**src/rtl/clkgen_pkg.sv**
```systemverilog
// clkgen_pkg: state encoding and default timing constants for the DCM lock sequencer.
package clkgen_pkg;
  typedef enum logic [2:0] {S_DRST, S_WAIT, S_SETTLE, S_RUN, S_FAIL} seq_state_t;
  localparam int DEF_RST_PULSE    = 4;
  localparam int DEF_LOCK_TIMEOUT = 50000;
  localparam int DEF_SETTLE       = 1024;
  localparam int DEF_RETRY_MAX    = 7;
endpackage

```
**src/rtl/sync2.sv**
```systemverilog
// sync2: two-flop synchronizer with asynchronous clear.
module sync2 (
  input  logic clk,
  input  logic rst,
  input  logic d,
  output logic q
);
  logic m;
  always_ff @(posedge clk or posedge rst)
    if (rst) {q, m} <= 2'b00;
    else     {q, m} <= {m, d};
endmodule

```
**src/rtl/dcm_lock_seq.sv**
```systemverilog
// dcm_lock_seq: pulses DCM reset, waits for both locks, settles, then releases system reset with bounded retries.
module dcm_lock_seq
  import clkgen_pkg::*;
#(
  parameter int RST_PULSE    = DEF_RST_PULSE,
  parameter int LOCK_TIMEOUT = DEF_LOCK_TIMEOUT,
  parameter int SETTLE       = DEF_SETTLE,
  parameter int RETRY_MAX    = DEF_RETRY_MAX
) (
  input  logic       CLK,
  input  logic       RST,
  input  logic       CPU_LOCKED,
  input  logic       VID_LOCKED,
  input  logic       CPU_FXSTOP,
  input  logic       VID_FXSTOP,
  output logic       DCM_RST,
  output logic       SYS_RST,
  output logic       READY,
  output logic       FAIL,
  output logic [2:0] RETRY_CNT
);
  localparam logic [15:0] PULSE_END   = 16'(RST_PULSE - 1);
  localparam logic [15:0] TIMEOUT_END = 16'(LOCK_TIMEOUT - 1);
  localparam logic [15:0] SETTLE_END  = 16'(SETTLE - 1);
  localparam logic [2:0]  RETRY_LIM   = 3'(RETRY_MAX);
  seq_state_t  state, state_nx;
  logic [15:0] cnt, cnt_nx;
  logic [2:0]  retry_nx;
  logic        lk_cpu, lk_vid, fx_cpu, fx_vid, ok, retry, at_max;
  logic        dcm_rst_nx, sys_rst_nx, ready_nx, fail_nx;
  sync2 u_lk_cpu (.clk(CLK), .rst(RST), .d(CPU_LOCKED), .q(lk_cpu));
  sync2 u_lk_vid (.clk(CLK), .rst(RST), .d(VID_LOCKED), .q(lk_vid));
  sync2 u_fx_cpu (.clk(CLK), .rst(RST), .d(CPU_FXSTOP), .q(fx_cpu));
  sync2 u_fx_vid (.clk(CLK), .rst(RST), .d(VID_FXSTOP), .q(fx_vid));
  assign ok     = lk_cpu & lk_vid & ~fx_cpu & ~fx_vid;
  assign at_max = RETRY_CNT == RETRY_LIM;
  always_ff @(posedge CLK or posedge RST)
    if (RST) begin
      state     <= S_DRST;
      cnt       <= '0;
      RETRY_CNT <= '0;
      DCM_RST   <= 1'b1;
      SYS_RST   <= 1'b1;
      READY     <= 1'b0;
      FAIL      <= 1'b0;
    end else begin
      state     <= state_nx;
      cnt       <= cnt_nx;
      RETRY_CNT <= retry_nx;
      DCM_RST   <= dcm_rst_nx;
      SYS_RST   <= sys_rst_nx;
      READY     <= ready_nx;
      FAIL      <= fail_nx;
    end
  always_comb begin
    state_nx = state;
    retry_nx = RETRY_CNT;
    retry    = 1'b0;
    case (state)
      S_DRST:   if (cnt == PULSE_END) state_nx = S_WAIT;
      S_WAIT:   if (ok) state_nx = S_SETTLE;
                else if (cnt == TIMEOUT_END) retry = 1'b1;
      S_SETTLE: if (!ok) retry = 1'b1;
                else if (cnt == SETTLE_END) begin
                  state_nx = S_RUN;
                  retry_nx = '0;
                end
      S_RUN:    if (!ok) retry = 1'b1;
      default:  ;
    endcase
    if (retry) begin
      state_nx = at_max ? S_FAIL : S_DRST;
      retry_nx = at_max ? RETRY_CNT : RETRY_CNT + 3'd1;
    end
    // Counter only runs in the timed states so it can never wrap while idling in RUN or FAIL.
    cnt_nx = (state_nx != state) ? '0 : (state == S_RUN || state == S_FAIL) ? cnt : cnt + 16'd1;
  end
  // Outputs register the decode of the next state so they line up with the state register.
  always_comb begin
    dcm_rst_nx = state_nx == S_DRST;
    sys_rst_nx = state_nx != S_RUN;
    ready_nx   = state_nx == S_RUN;
    fail_nx    = state_nx == S_FAIL;
  end
endmodule

```
**config.mk**
```make
export PLATFORM = ihp-sg13g2
export DESIGN_NAME = dcm_lock_seq
export DESIGN_NICKNAME = d
export VERILOG_FILES = /design/src/rtl/clkgen_pkg.sv /design/src/rtl/sync2.sv /design/src/rtl/dcm_lock_seq.sv
export SDC_FILE = /design/constraint.sdc
export NUM_CORES = 1
export LEC_CHECK = 0
export ABC_CLOCK_PERIOD_IN_PS = 1140
export BUFFER_PORTS_ARGS = -buffer_cell sg13g2_buf_2
export CORE_UTILIZATION = 54
export CTS_BUF_LIST = sg13g2_buf_8
export DETAILED_ROUTE_END_ITERATION = 6
export GPL_TIMING_DRIVEN = 0
export PLACE_DENSITY = 0.85
export SYNTH_ARGS = -nofsm -noshare
export SYNTH_HDL_FRONTEND = slang
export SYNTH_SLANG_ARGS = --single-unit
```
**constraint.sdc**
```tcl
create_clock -name CLK -period 1.14 [get_ports CLK]
set_input_delay 0.057 -clock CLK [delete_from_list [all_inputs] [get_ports CLK]]
set_output_delay 0.057 -clock CLK [all_outputs]
set_load 0.05 [all_outputs]
```
==> flow_metrics.py, run 1 <==
metrics = {
    "run_status": {
        "outcome": "finished, violations left",
        "violations": "setup timing",
    },
    "grt": {
        "grt-ovfl-total": 0,
        "antenna_violations_before_repair": 0,
        "grt_start_max_net_pins": 9,
        "first_global_vias": 1428,
        "track_usage_pct": 7.25,
        "grt_first_pass_wirelength_um": 9450,
    },
    "placed_design": {
        "gp_congestion": 0.491,
        "post-place-cells": 191,
        "hpwl_um": 3640,
        "port_buffers": 12,
    },
    "worst_setup_path": {
        "kind_of_start_point_of_the_critical_path": "register",
        "slowest_cp_cell": "sg13g2_nand4_1",
        "crit_path_max_fanout": 8,
        "worst-path-stages": 9,
        "worstPathBufferInverterCount": 4,
        "reg2reg_depth": 9,
        "critPathKind": "register to register",
        "worst_ep_arrival_time_ns": 1.37,
        "worst_path_dominant_cell_family": "simple AND/OR/NAND/NOR gates",
        "path_cells": "buf_1 > nand4_1 > nor4_2 > nand3_1 > nand4_1 > buf_4 > buf_8 > buf_16 > nor2_2",
        "timing.critical_path.mode_cell": "sg13g2_nand4_1",
        "required_ns": 1.19,
        "max_incr_delay_on_cp_ns": 0.23,
        "crit_end_category": "register",
    },
    "drt": {
        "route.detailed.wl_per_inst_um": 25.6,
        "total_wire_length_um": 6260,
        "drt_pre_antenna_iters": 4,
        "drt_iter0_drc": 186,
        "detail_route_antenna_nets": 0,
        "vias": 1605,
        "post-route-drc-count": 0,
        "routed_via_density": 6.55,
    },
    "timing": {
        "fanout_violations": 0,
        "setup_violations": 25,
        "finalClockSkew_ns": 0.00251,
        "totalNegativeSetupSlack_ns": -3.54,
        "worst_slew_pin_slew_ns": 0.244,
        "final_hold_viol_count": 0,
        "timing.final.ws_setup_ns": -0.178,
        "finalMaxSlewViolations": 0,
        "slew-limit-headroom_pct": 90.3,
        "period_needed_ns": 1.32,
        "rsz0062_at_grt": "true",
        "fmax_mhz": 759,
        "layout_worst_path_cycle_share_pct": 116,
    },
    "pwr": {
        "clk_pwr_share_pct": 25.0,
        "combPwrFrac_pct": 22.9,
        "p_leak_nw": 115,
        "p_sw_share_pct": 24.2,
        "p_sw_uw": 920,
        "power_per_cell_area_nw_per_um2": 959,
        "internal_power_mw": 2.88,
        "ir_worst_vdd_mv": 5.66,
        "power.sequential.fraction_pct": 52.1,
    },
    "floorplanning": {
        "placementRows": 19,
        "die_area_um2": 12000,
        "floorplan.die.height_um": 110,
        "initial_standard_cell_utilization_of_the_core_pct": 56.7,
        "chipWidth_um": 110,
        "floorplan.tapcells": 0,
        "placeableCoreArea_um2": 5310,
        "pin_count": 13,
    },
    "synth": {
        "syn_nets": 177,
        "syn-mean-instance-area_um2": 17.6,
        "synth_cells": 171,
        "synth_sequential_area_ratio_pct": 55.4,
        "synth.lib_cells_used.distinct": 27,
        "ys_warn_count": 1,
        "post_synth_design_cell_area_um2": 3010,
        "synth-seq-cells": 34,
    },
    "final_layout": {
        "area.growth.synth_to_final_pct": 31.6,
        "final_core_utilization_pct": 74.6,
        "finalNonFillerCells": 245,
        "final_nets": 246,
        "number_of_inserted_diodes": 0,
        "drive_gt1_share_pct": 27.8,
    },
    "flow_run": {
        "cap_violations": 0,
    },
    "cts": {
        "htree_levels": 3,
        "clk_transition_reported_paths_ns": 0.03,
        "worstSkewPairLatency_ns": 0.17,
        "cts_tree": "done",
        "cts_made_buffers": 9,
        "clk_buf_depth": 2,
        "clock-root-buffer": "sg13g2_buf_8",
        "clock-sinks": 34,
    },
    "worst_hold_path": {
        "min_path_type": "register to register",
        "min_path_cells": 0,
    },
}
## cells by family after synthesis
logic type	synth area share (%)
AOI/OAI and AO/OA	5.85
xor gates and xnor gates	8.20
buffers and inverters	4.22
DFF	55.4
muxes	0.603
and+or+nand+nor	25.8
## repair_timing
item	in CTS	in global routing
setup buffers	22	12
pin swaps	18	16
hold buffers	4	0
resized for setup	25	21
hold endpoints to repair	4	0
setup endpoints to repair	25	25
## final timing paths
check	startpoint	end	slack (ns)
setup / recovery	cnt[5]	cnt[6]	-0.18
max in group asynchronous	RST	FAIL	0.43
min in group asynchronous	RST	u_lk_vid.m	0.28
hold / removal	u_lk_cpu.m	u_lk_cpu.q	0.19
hold reg to reg	u_lk_cpu.m	u_lk_cpu.q	0.19
setup reg to reg	cnt[5]	cnt[6]	-0.18
## metal layers
metal   vias up  global-route usage (%)  wire, um
Metal1      766                       -         -
Metal4        2                   0.281       640
Metal5        -                       0         0
Metal3      119                    9.48      2300
Metal2      718                    20.9      3320
## stage by stage
stage          hold WS (ns)  setup WS, ns  power (mW)  instance area, um^2
2_1_floorplan        0.0892       -0.0232        2.42                 3020
3_3_place_gp          0.148        -0.224        2.55                 3120
3_5_place_dp          0.149        -0.524        2.60                 3180
4_1_cts               0.191        -0.114        3.71                 3790
5_1_grt               0.194        -0.286        3.96                 3960
6_report              0.192        -0.178        3.80                 3960
## layout make-up
type	count	area [um^2]
Timing Repair Buffer	58	553
Inverter	12	65.3
Clock buffer	9	212
Fill cell	214	1350
Multi-Input combinational cell	119	1330
Buffer	6	68.9
Clock inverter	7	38.1
Sequential cell	34	1690
## power groups by stage
stage               Combinational, mW  Clock, mW  Sequential [mW]
detailed placement              0.592          0             2.01
CTS                             0.794      0.949             1.97
global route                    0.943       1.02             2.00
floorplan                       0.384          0             2.04
finish                          0.868      0.949             1.98
global placement                0.548          0             2.00
## registers in the layout, indices dropped and copies added (netlist names)
register,flops
SYS_RST,1
FAIL,1
state,3
u_fx_vid.q,1
RETRY_CNT,3
u_lk_vid.m,1
u_fx_vid.m,1
cnt,16
DCM_RST,1
u_lk_cpu.m,1
u_lk_vid.q,1
READY,1
u_fx_cpu.m,1
u_lk_cpu.q,1
u_fx_cpu.q,1
## cell usage after synthesis (all sizes together)
library cell	instances	area [um^2]
nand3	6	54.4
nor3	10	90.7
nand2b	2	18.1
o21ai	8	72.6
dfrbpq	34	1670
mux2	1	18.1
or2	3	27.2
and4	2	29.0
nor4	9	98.0
a21oi	3	27.2
nor2	24	174
inv	12	65.3
nand4	7	76.2
xor2	1	14.5
or4	5	72.6
nand2	10	72.6
and2	3	27.2
a21o	4	50.8
a221oi	1	14.5
buf	6	61.7
nor2b	1	9.07
xnor2	16	232
nand3b	1	12.7
a22oi	1	10.8
and3	1	12.7
## cell usage in the layout (no fill, tap or decap), types with 2 or more instances in the layout
| cell | Yosys | routed |
|---|---|---|
| sg13g2_nor3_2 | 0 | 2 |
| sg13g2_nand4_1 | 7 | 7 |
| sg13g2_xnor2_1 | 16 | 16 |
| sg13g2_inv_1 | 12 | 19 |
| sg13g2_and4_1 | 2 | 2 |
| sg13g2_nand3_1 | 6 | 6 |
| sg13g2_o21ai_1 | 8 | 8 |
| sg13g2_a21oi_1 | 3 | 3 |
| sg13g2_nand2b_1 | 2 | 2 |
| sg13g2_dfrbpq_2 | 0 | 12 |
| sg13g2_and2_1 | 3 | 2 |
| sg13g2_nor2_2 | 0 | 12 |
| sg13g2_nor4_2 | 0 | 5 |
| sg13g2_nor2_1 | 24 | 12 |
| sg13g2_buf_8 | 1 | 11 |
| sg13g2_nand2_1 | 10 | 10 |
| sg13g2_buf_1 | 4 | 35 |
| sg13g2_dfrbpq_1 | 34 | 22 |
| sg13g2_or2_1 | 3 | 3 |
| sg13g2_or4_1 | 5 | 5 |
| sg13g2_nor4_1 | 9 | 4 |
| sg13g2_dlygate4sd3_1 | 0 | 4 |
| sg13g2_buf_2 | 1 | 20 |
| sg13g2_nor3_1 | 10 | 8 |
| sg13g2_a21o_1 | 4 | 4 |
| sg13g2_buf_4 | 0 | 2 |
Power figures use the tool's default switching activity.
==> run 2, diff against run 1 <==
- CORE_UTILIZATION: 54 -> 53
- PLACE_DENSITY: 0.85 -> 0.84
==> run 2 against run 1 <==
The run still ends with setup timing unresolved. Clock power barely moved. Flip-flop and latch count did not move. Largest cell class unchanged. Combinational power rose by 7.1%. Critical path type unchanged. Die area rose by 1.3%. Clock-buffer cell count did not move.
==> flow_metrics.py, run 2 (synthesis gave the netlist of run 1 again) <==
metrics = {
    "worst_setup_path": {
        "setup.worst_path.start": "cnt[3]",
        "crit_end_category": "register",
        "critPathKind": "register to register",
        "worst_path_dominant_cell_family": "buffers and inverters",
        "required_ns": 1.19,
        "worst_ep_arrival_time_ns": 1.35,
        "crit_path_max_fanout": 8,
        "kind_of_start_point_of_the_critical_path": "register",
        "max_incr_delay_on_cp_ns": 0.20,
        "worstReg2RegStart": "cnt[3]",
        "slowest_cp_cell": "sg13g2_dfrbpq_2",
        "timing.critical_path.mode_cell": "sg13g2_buf_2",
        "path_cells": "nand4_1 > buf_2 > buf_1 > buf_2 > buf_2 > buf_8 > nor4_2 > xnor2_1 > nor2_2",
        "worstPathBufferInverterCount": 5,
    },
    "pwr": {
        "ir_worst_vdd_mv": 6.81,
        "report.power.total_mw": 3.86,
        "p_leak_nw": 118,
        "power_per_cell_area_nw_per_um2": 948,
    },
    "floorplanning": {
        "die_area_um2": 12200,
        "initial_standard_cell_utilization_of_the_core_pct": 55.9,
        "placementRows": 19,
        "pin_count": 13,
        "floorplan.die.height_um": 110,
        "floorplan.tapcells": 0,
        "placeableCoreArea_um2": 5380,
        "chipWidth_um": 110,
    },
    "flow_run": {
        "cap_violations": 0,
    },
    "timing": {
        "setup_violations": 25,
        "final_hold_viol_count": 0,
        "timing.hold.ws_ns": 0.190,
        "worst_slew_pin_slew_ns": 0.239,
        "rsz0062_at_grt": "true",
        "slew-limit-headroom_pct": 90.4,
        "finalClockSkew_ns": 0.00300,
        "finalMaxSlewViolations": 0,
        "period_needed_ns": 1.30,
        "layout_worst_path_cycle_share_pct": 114,
        "fanout_violations": 0,
        "timing.final.ws_setup_ns": -0.161,
        "fmax_mhz": 769,
    },
    "placed_design": {
        "gp_congestion": 0.463,
        "hpwl_um": 3370,
        "port_buffers": 12,
        "detailed_place.area_um2": 3180,
    },
    "cts": {
        "worstSkewPairLatency_ns": 0.17,
        "htree_levels": 3,
        "clock-sinks": 34,
        "clock-root-buffer": "sg13g2_buf_8",
        "cts_made_buffers": 9,
        "clk_transition_reported_paths_ns": 0.03,
        "clk_buf_depth": 2,
        "cts_tree": "done",
    },
    "drt": {
        "vias": 1511,
        "post-route-drc-count": 0,
        "total_wire_length_um": 6080,
        "drt_iter0_drc": 175,
        "routed_via_density": 6.12,
        "drt_pre_antenna_iters": 4,
        "route.detailed.wl_per_inst_um": 24.6,
        "detail_route_antenna_nets": 0,
    },
    "grt": {
        "track_usage_pct": 6.91,
        "grt_first_pass_wirelength_um": 8980,
        "antenna_violations_before_repair": 0,
        "grt_start_max_net_pins": 9,
        "first_global_vias": 1366,
        "grt-ovfl-total": 0,
    },
    "final_layout": {
        "area.growth.synth_to_final_pct": 35.2,
        "final_common_cell": "sg13g2_buf_1",
        "final_nets": 248,
        "layout.filler_cells": 203,
        "final_design_area_excluding_fillers_um2": 4070,
        "layout_common_cells": "sg13g2_buf_1, sg13g2_dfrbpq_1, sg13g2_buf_2",
        "top_regs": "cnt: 16 flops, RETRY_CNT: 3 flops, state: 3 flops",
        "number_of_inserted_diodes": 0,
        "max_flop_register": "cnt",
        "flip_flop_count_of_the_largest_register_all_copies_and_words_added": 16,
        "drive_gt1_share_pct": 32.0,
    },
    "run_status": {
        "violations": "setup timing",
        "outcome": "finished, violations left",
    },
    "worst_hold_path": {
        "min_path_type": "register to register",
        "hold_start": "u_fx_cpu.m",
    },
}
## run 2: changes by cell type in the layout (fill, tap and decap cells not counted), sizes merged
cell  delta
buf      +2
## run 2: worst paths after layout
path	endpoint	slack (ns)	cells past startpoint
hold / removal	u_fx_cpu.q	0.19	0
hold reg to reg	u_fx_cpu.q	0.19	0
min in group asynchronous	state[0]	0.31	3
setup reg to reg	cnt[7]	-0.16	9
setup / recovery	cnt[7]	-0.16	9
max in group asynchronous	u_lk_cpu.q	0.28	5
## run 2: metrics by stage
step	setup TNS (ns)	util, %	std cells	setup WS (ns)
detailed placement	-6.25	59.2	191	-0.433
global route	-4.76	75.6	247	-0.248
floorplan	-0.266	-	171	-0.0232
global placement	-4.10	58.1	183	-0.225
CTS	-1.82	72.1	236	-0.132
finish	-2.90	75.6	247	-0.161
## run 2: power breakdown
part	internal [mW]	switching [mW]
logic	0.451	0.479
clock network	0.597	0.350
registers	1.88	0.0997
total	2.93	0.928
## run 2: timing repair
action	in CTS	in global routing
hold buffers	4	0
endpoints found under the hold margin	4	0
endpoints found under the setup margin	25	25
setup buffers	25	11
pin swaps	24	16
gates resized for setup	38	21
## run 2: metal layers
metal   track usage (%)  vias up  routed length, um
Metal2             19.2      677               3320
Metal1                -      773                  -
Metal3             9.46       61               2370
Metal4            0.317        0                388
Metal5                0        -                  0
## run 2: final cells by class
cell class	instances	area, um^2	area share, %
multi-input cells	119	1360	33.3
clock inverters	7	38.1	0.937
flip-flops and latches	34	1690	41.4
clock buffers	9	212	5.22
inverters	12	65.3	1.61
plain buffers	6	78.0	1.92
repair buffers	60	633	15.6
==> run 3, diff against run 2 <==
- CELL_PAD_IN_SITES_DETAIL_PLACEMENT: not set -> 1
- CELL_PAD_IN_SITES_GLOBAL_PLACEMENT: not set -> 1
- CORE_UTILIZATION: 53 -> 44
- PLACE_DENSITY: 0.84 -> 0.85
- TNS_END_PERCENT: not set -> 1
==> run 3 against run 2 <==
The run still ends with setup timing unresolved. Clock power about the same. Final area down 3.1%. Die area up 14%. Combinational power down 5.7%. Register-to-register slack worse by 0.06 ns. Sequential share of layout area up 1.2 points. Critical endpoint is now cnt[5]. Largest cell class unchanged.
==> flow_metrics.py, run 3 (synthesis gave the netlist of run 1 again) <==
metrics = {
    "timing": {
        "fanout_violations": 0,
        "period_needed_ns": 1.36,
        "fmax_mhz": 736,
        "final_hold_viol_count": 0,
        "worst_slew_pin_slew_ns": 0.247,
        "setup_violations": 25,
        "timing.final.ws_setup_ns": -0.220,
        "finalMaxSlewViolations": 0,
        "finalClockSkew_ns": 0.00421,
        "slew-limit-headroom_pct": 90.1,
        "layout_worst_path_cycle_share_pct": 119,
        "rsz0062_at_grt": "true",
    },
    "final_layout": {
        "area.growth.synth_to_final_pct": 31.1,
        "top_regs": "cnt: 16 flops, RETRY_CNT: 3 flops, state: 3 flops",
        "final_nets": 244,
        "final_design_area_excluding_fillers_um2": 3940,
        "layout.filler_cells": 429,
        "layout_common_cells": "sg13g2_buf_1, sg13g2_dfrbpq_1, sg13g2_buf_2",
        "final_common_cell": "sg13g2_buf_1",
        "finalNonFillerCells": 243,
        "flip_flop_count_of_the_largest_register_all_copies_and_words_added": 16,
        "drive_gt1_share_pct": 25.1,
        "number_of_inserted_diodes": 0,
        "max_flop_register": "cnt",
    },
    "grt": {
        "first_global_vias": 1489,
        "track_usage_pct": 6.59,
        "grt-ovfl-total": 0,
        "grt_first_pass_wirelength_um": 9940,
        "grt_start_max_net_pins": 9,
        "antenna_violations_before_repair": 0,
    },
    "run_status": {
        "outcome": "finished, violations left",
        "violations": "setup timing",
    },
    "drt": {
        "detail_route_antenna_nets": 0,
        "post-route-drc-count": 0,
        "drt_pre_antenna_iters": 4,
        "metal4WireLength_um": 460,
        "route.detailed.wl_per_inst_um": 28.7,
        "routed-wl-metal3_um": 2430,
        "total_wire_length_um": 6960,
        "dr.max_layer_used": "Metal4",
        "routed_via_density": 6.53,
        "drt-metal2-wl_um": 4070,
        "vias": 1586,
        "drt_iter0_drc": 151,
    },
    "floorplanning": {
        "placeableCoreArea_um2": 6520,
        "floorplan.die.height_um": 118,
        "pin_count": 13,
        "chipWidth_um": 118,
        "placementRows": 21,
        "die_area_um2": 13800,
        "floorplan.tapcells": 0,
        "initial_standard_cell_utilization_of_the_core_pct": 46.2,
    },
    "worst_setup_path": {
        "crit_path_max_fanout": 8,
        "worst_ep_arrival_time_ns": 1.41,
        "critPathKind": "register to register",
        "required_ns": 1.19,
        "kind_of_start_point_of_the_critical_path": "register",
        "crit_end_category": "register",
    },
    "cts": {
        "cts_made_buffers": 9,
        "htree_levels": 3,
        "clock-sinks": 34,
        "cts_tree": "done",
        "worstSkewPairLatency_ns": 0.17,
        "clk_transition_reported_paths_ns": 0.03,
        "clk_buf_depth": 2,
        "clock-root-buffer": "sg13g2_buf_8",
    },
    "flow_run": {
        "cap_violations": 0,
    },
    "worst_hold_path": {
        "min_path_type": "input pin to asynchronous set/reset pin",
    },
    "pwr": {
        "power_per_cell_area_nw_per_um2": 964,
        "ir_worst_vdd_mv": 4.95,
        "p_leak_nw": 157,
    },
    "placed_design": {
        "port_buffers": 12,
        "place_worst_setup_slack_ns": -0.481,
        "gp_congestion": 0.446,
        "hpwl_um": 3920,
        "post-place-cells": 191,
        "detailed_place.area_um2": 3180,
    },
}
run 3: cell types whose count changed in the layout (fill, tap and decap cells not counted):
cell,before,now
sg13g2_dfrbpq_2,11,9
sg13g2_nor2_1,6,16
sg13g2_buf_2,23,21
sg13g2_buf_16,2,1
sg13g2_dfrbpq_1,23,25
sg13g2_and3_2,1,0
sg13g2_buf_4,4,2
sg13g2_and3_1,0,1
sg13g2_nor2_2,18,8
sg13g2_buf_1,30,31
run 3: per-layer routing:
layer   up-vias  GRT usage [%]
Metal1      765              -
Metal2      752           19.5
Metal3       69           8.31
Metal4        0         0.0689
Metal5        -              0
run 3: area by class of cell:
class,count,area [um^2],share of cell area (%)
multi-input cells,119,1320,33.5
repair buffers,56,557,14.1
inverters,12,65.3,1.66
plain buffers,6,68.9,1.75
clock inverters,7,38.1,0.966
flip-flops and latches,34,1680,42.7
clock buffers,9,212,5.38
run 3: final timing paths:
kind,from,slack [ns],depth (start not counted),endpoint
max in group asynchronous,RST,0.41,4,FAIL
worst max-delay path,state[2],-0.22,8,cnt[5]
worst max register to register,state[2],-0.22,8,cnt[5]
worst min-delay path,RST,0.16,2,state[0]
worst min register to register,u_fx_vid.m,0.20,0,u_fx_vid.q
min in group CLK,u_fx_vid.m,0.20,0,u_fx_vid.q
run 3: power breakdown:
part / switching [mW] / internal (mW)
registers: 0.102 / 1.88
clock network: 0.347 / 0.597
logic: 0.474 / 0.404
run 3: metrics by stage:
stage	hold slack, ns	TNS, ns	utilization [%]	total power, mW
final	0.159	-4.62	60.5	3.80
after global routing	0.174	-6.46	60.5	3.96
after CTS	0.161	-2.25	57.8	3.72
after detailed placement	0.148	-7.01	48.8	2.61
after global placement	0.148	-4.41	47.9	2.55
after floorplan	0.0892	-0.418	-	2.42
run 3: critical path: stages, from the launching register on:
cell,delay [ns]
sg13g2_dfrbpq_2,0.21
sg13g2_or4_1,0.23
sg13g2_or4_1,0.21
sg13g2_or4_1,0.21
sg13g2_nand4_1,0.08
sg13g2_buf_4,0.13
sg13g2_buf_8,0.08
sg13g2_buf_16,0.07
sg13g2_nor2_1,0.03
run 3: what timing repair did:
action | CTS | global route
endpoints found under the setup margin | 25 | 25
hold buffers | 4 | 0
hold endpoints to repair | 4 | 0
setup buffers | 20 | 12
pin swaps | 16 | 14
resized for setup | 28 | 13
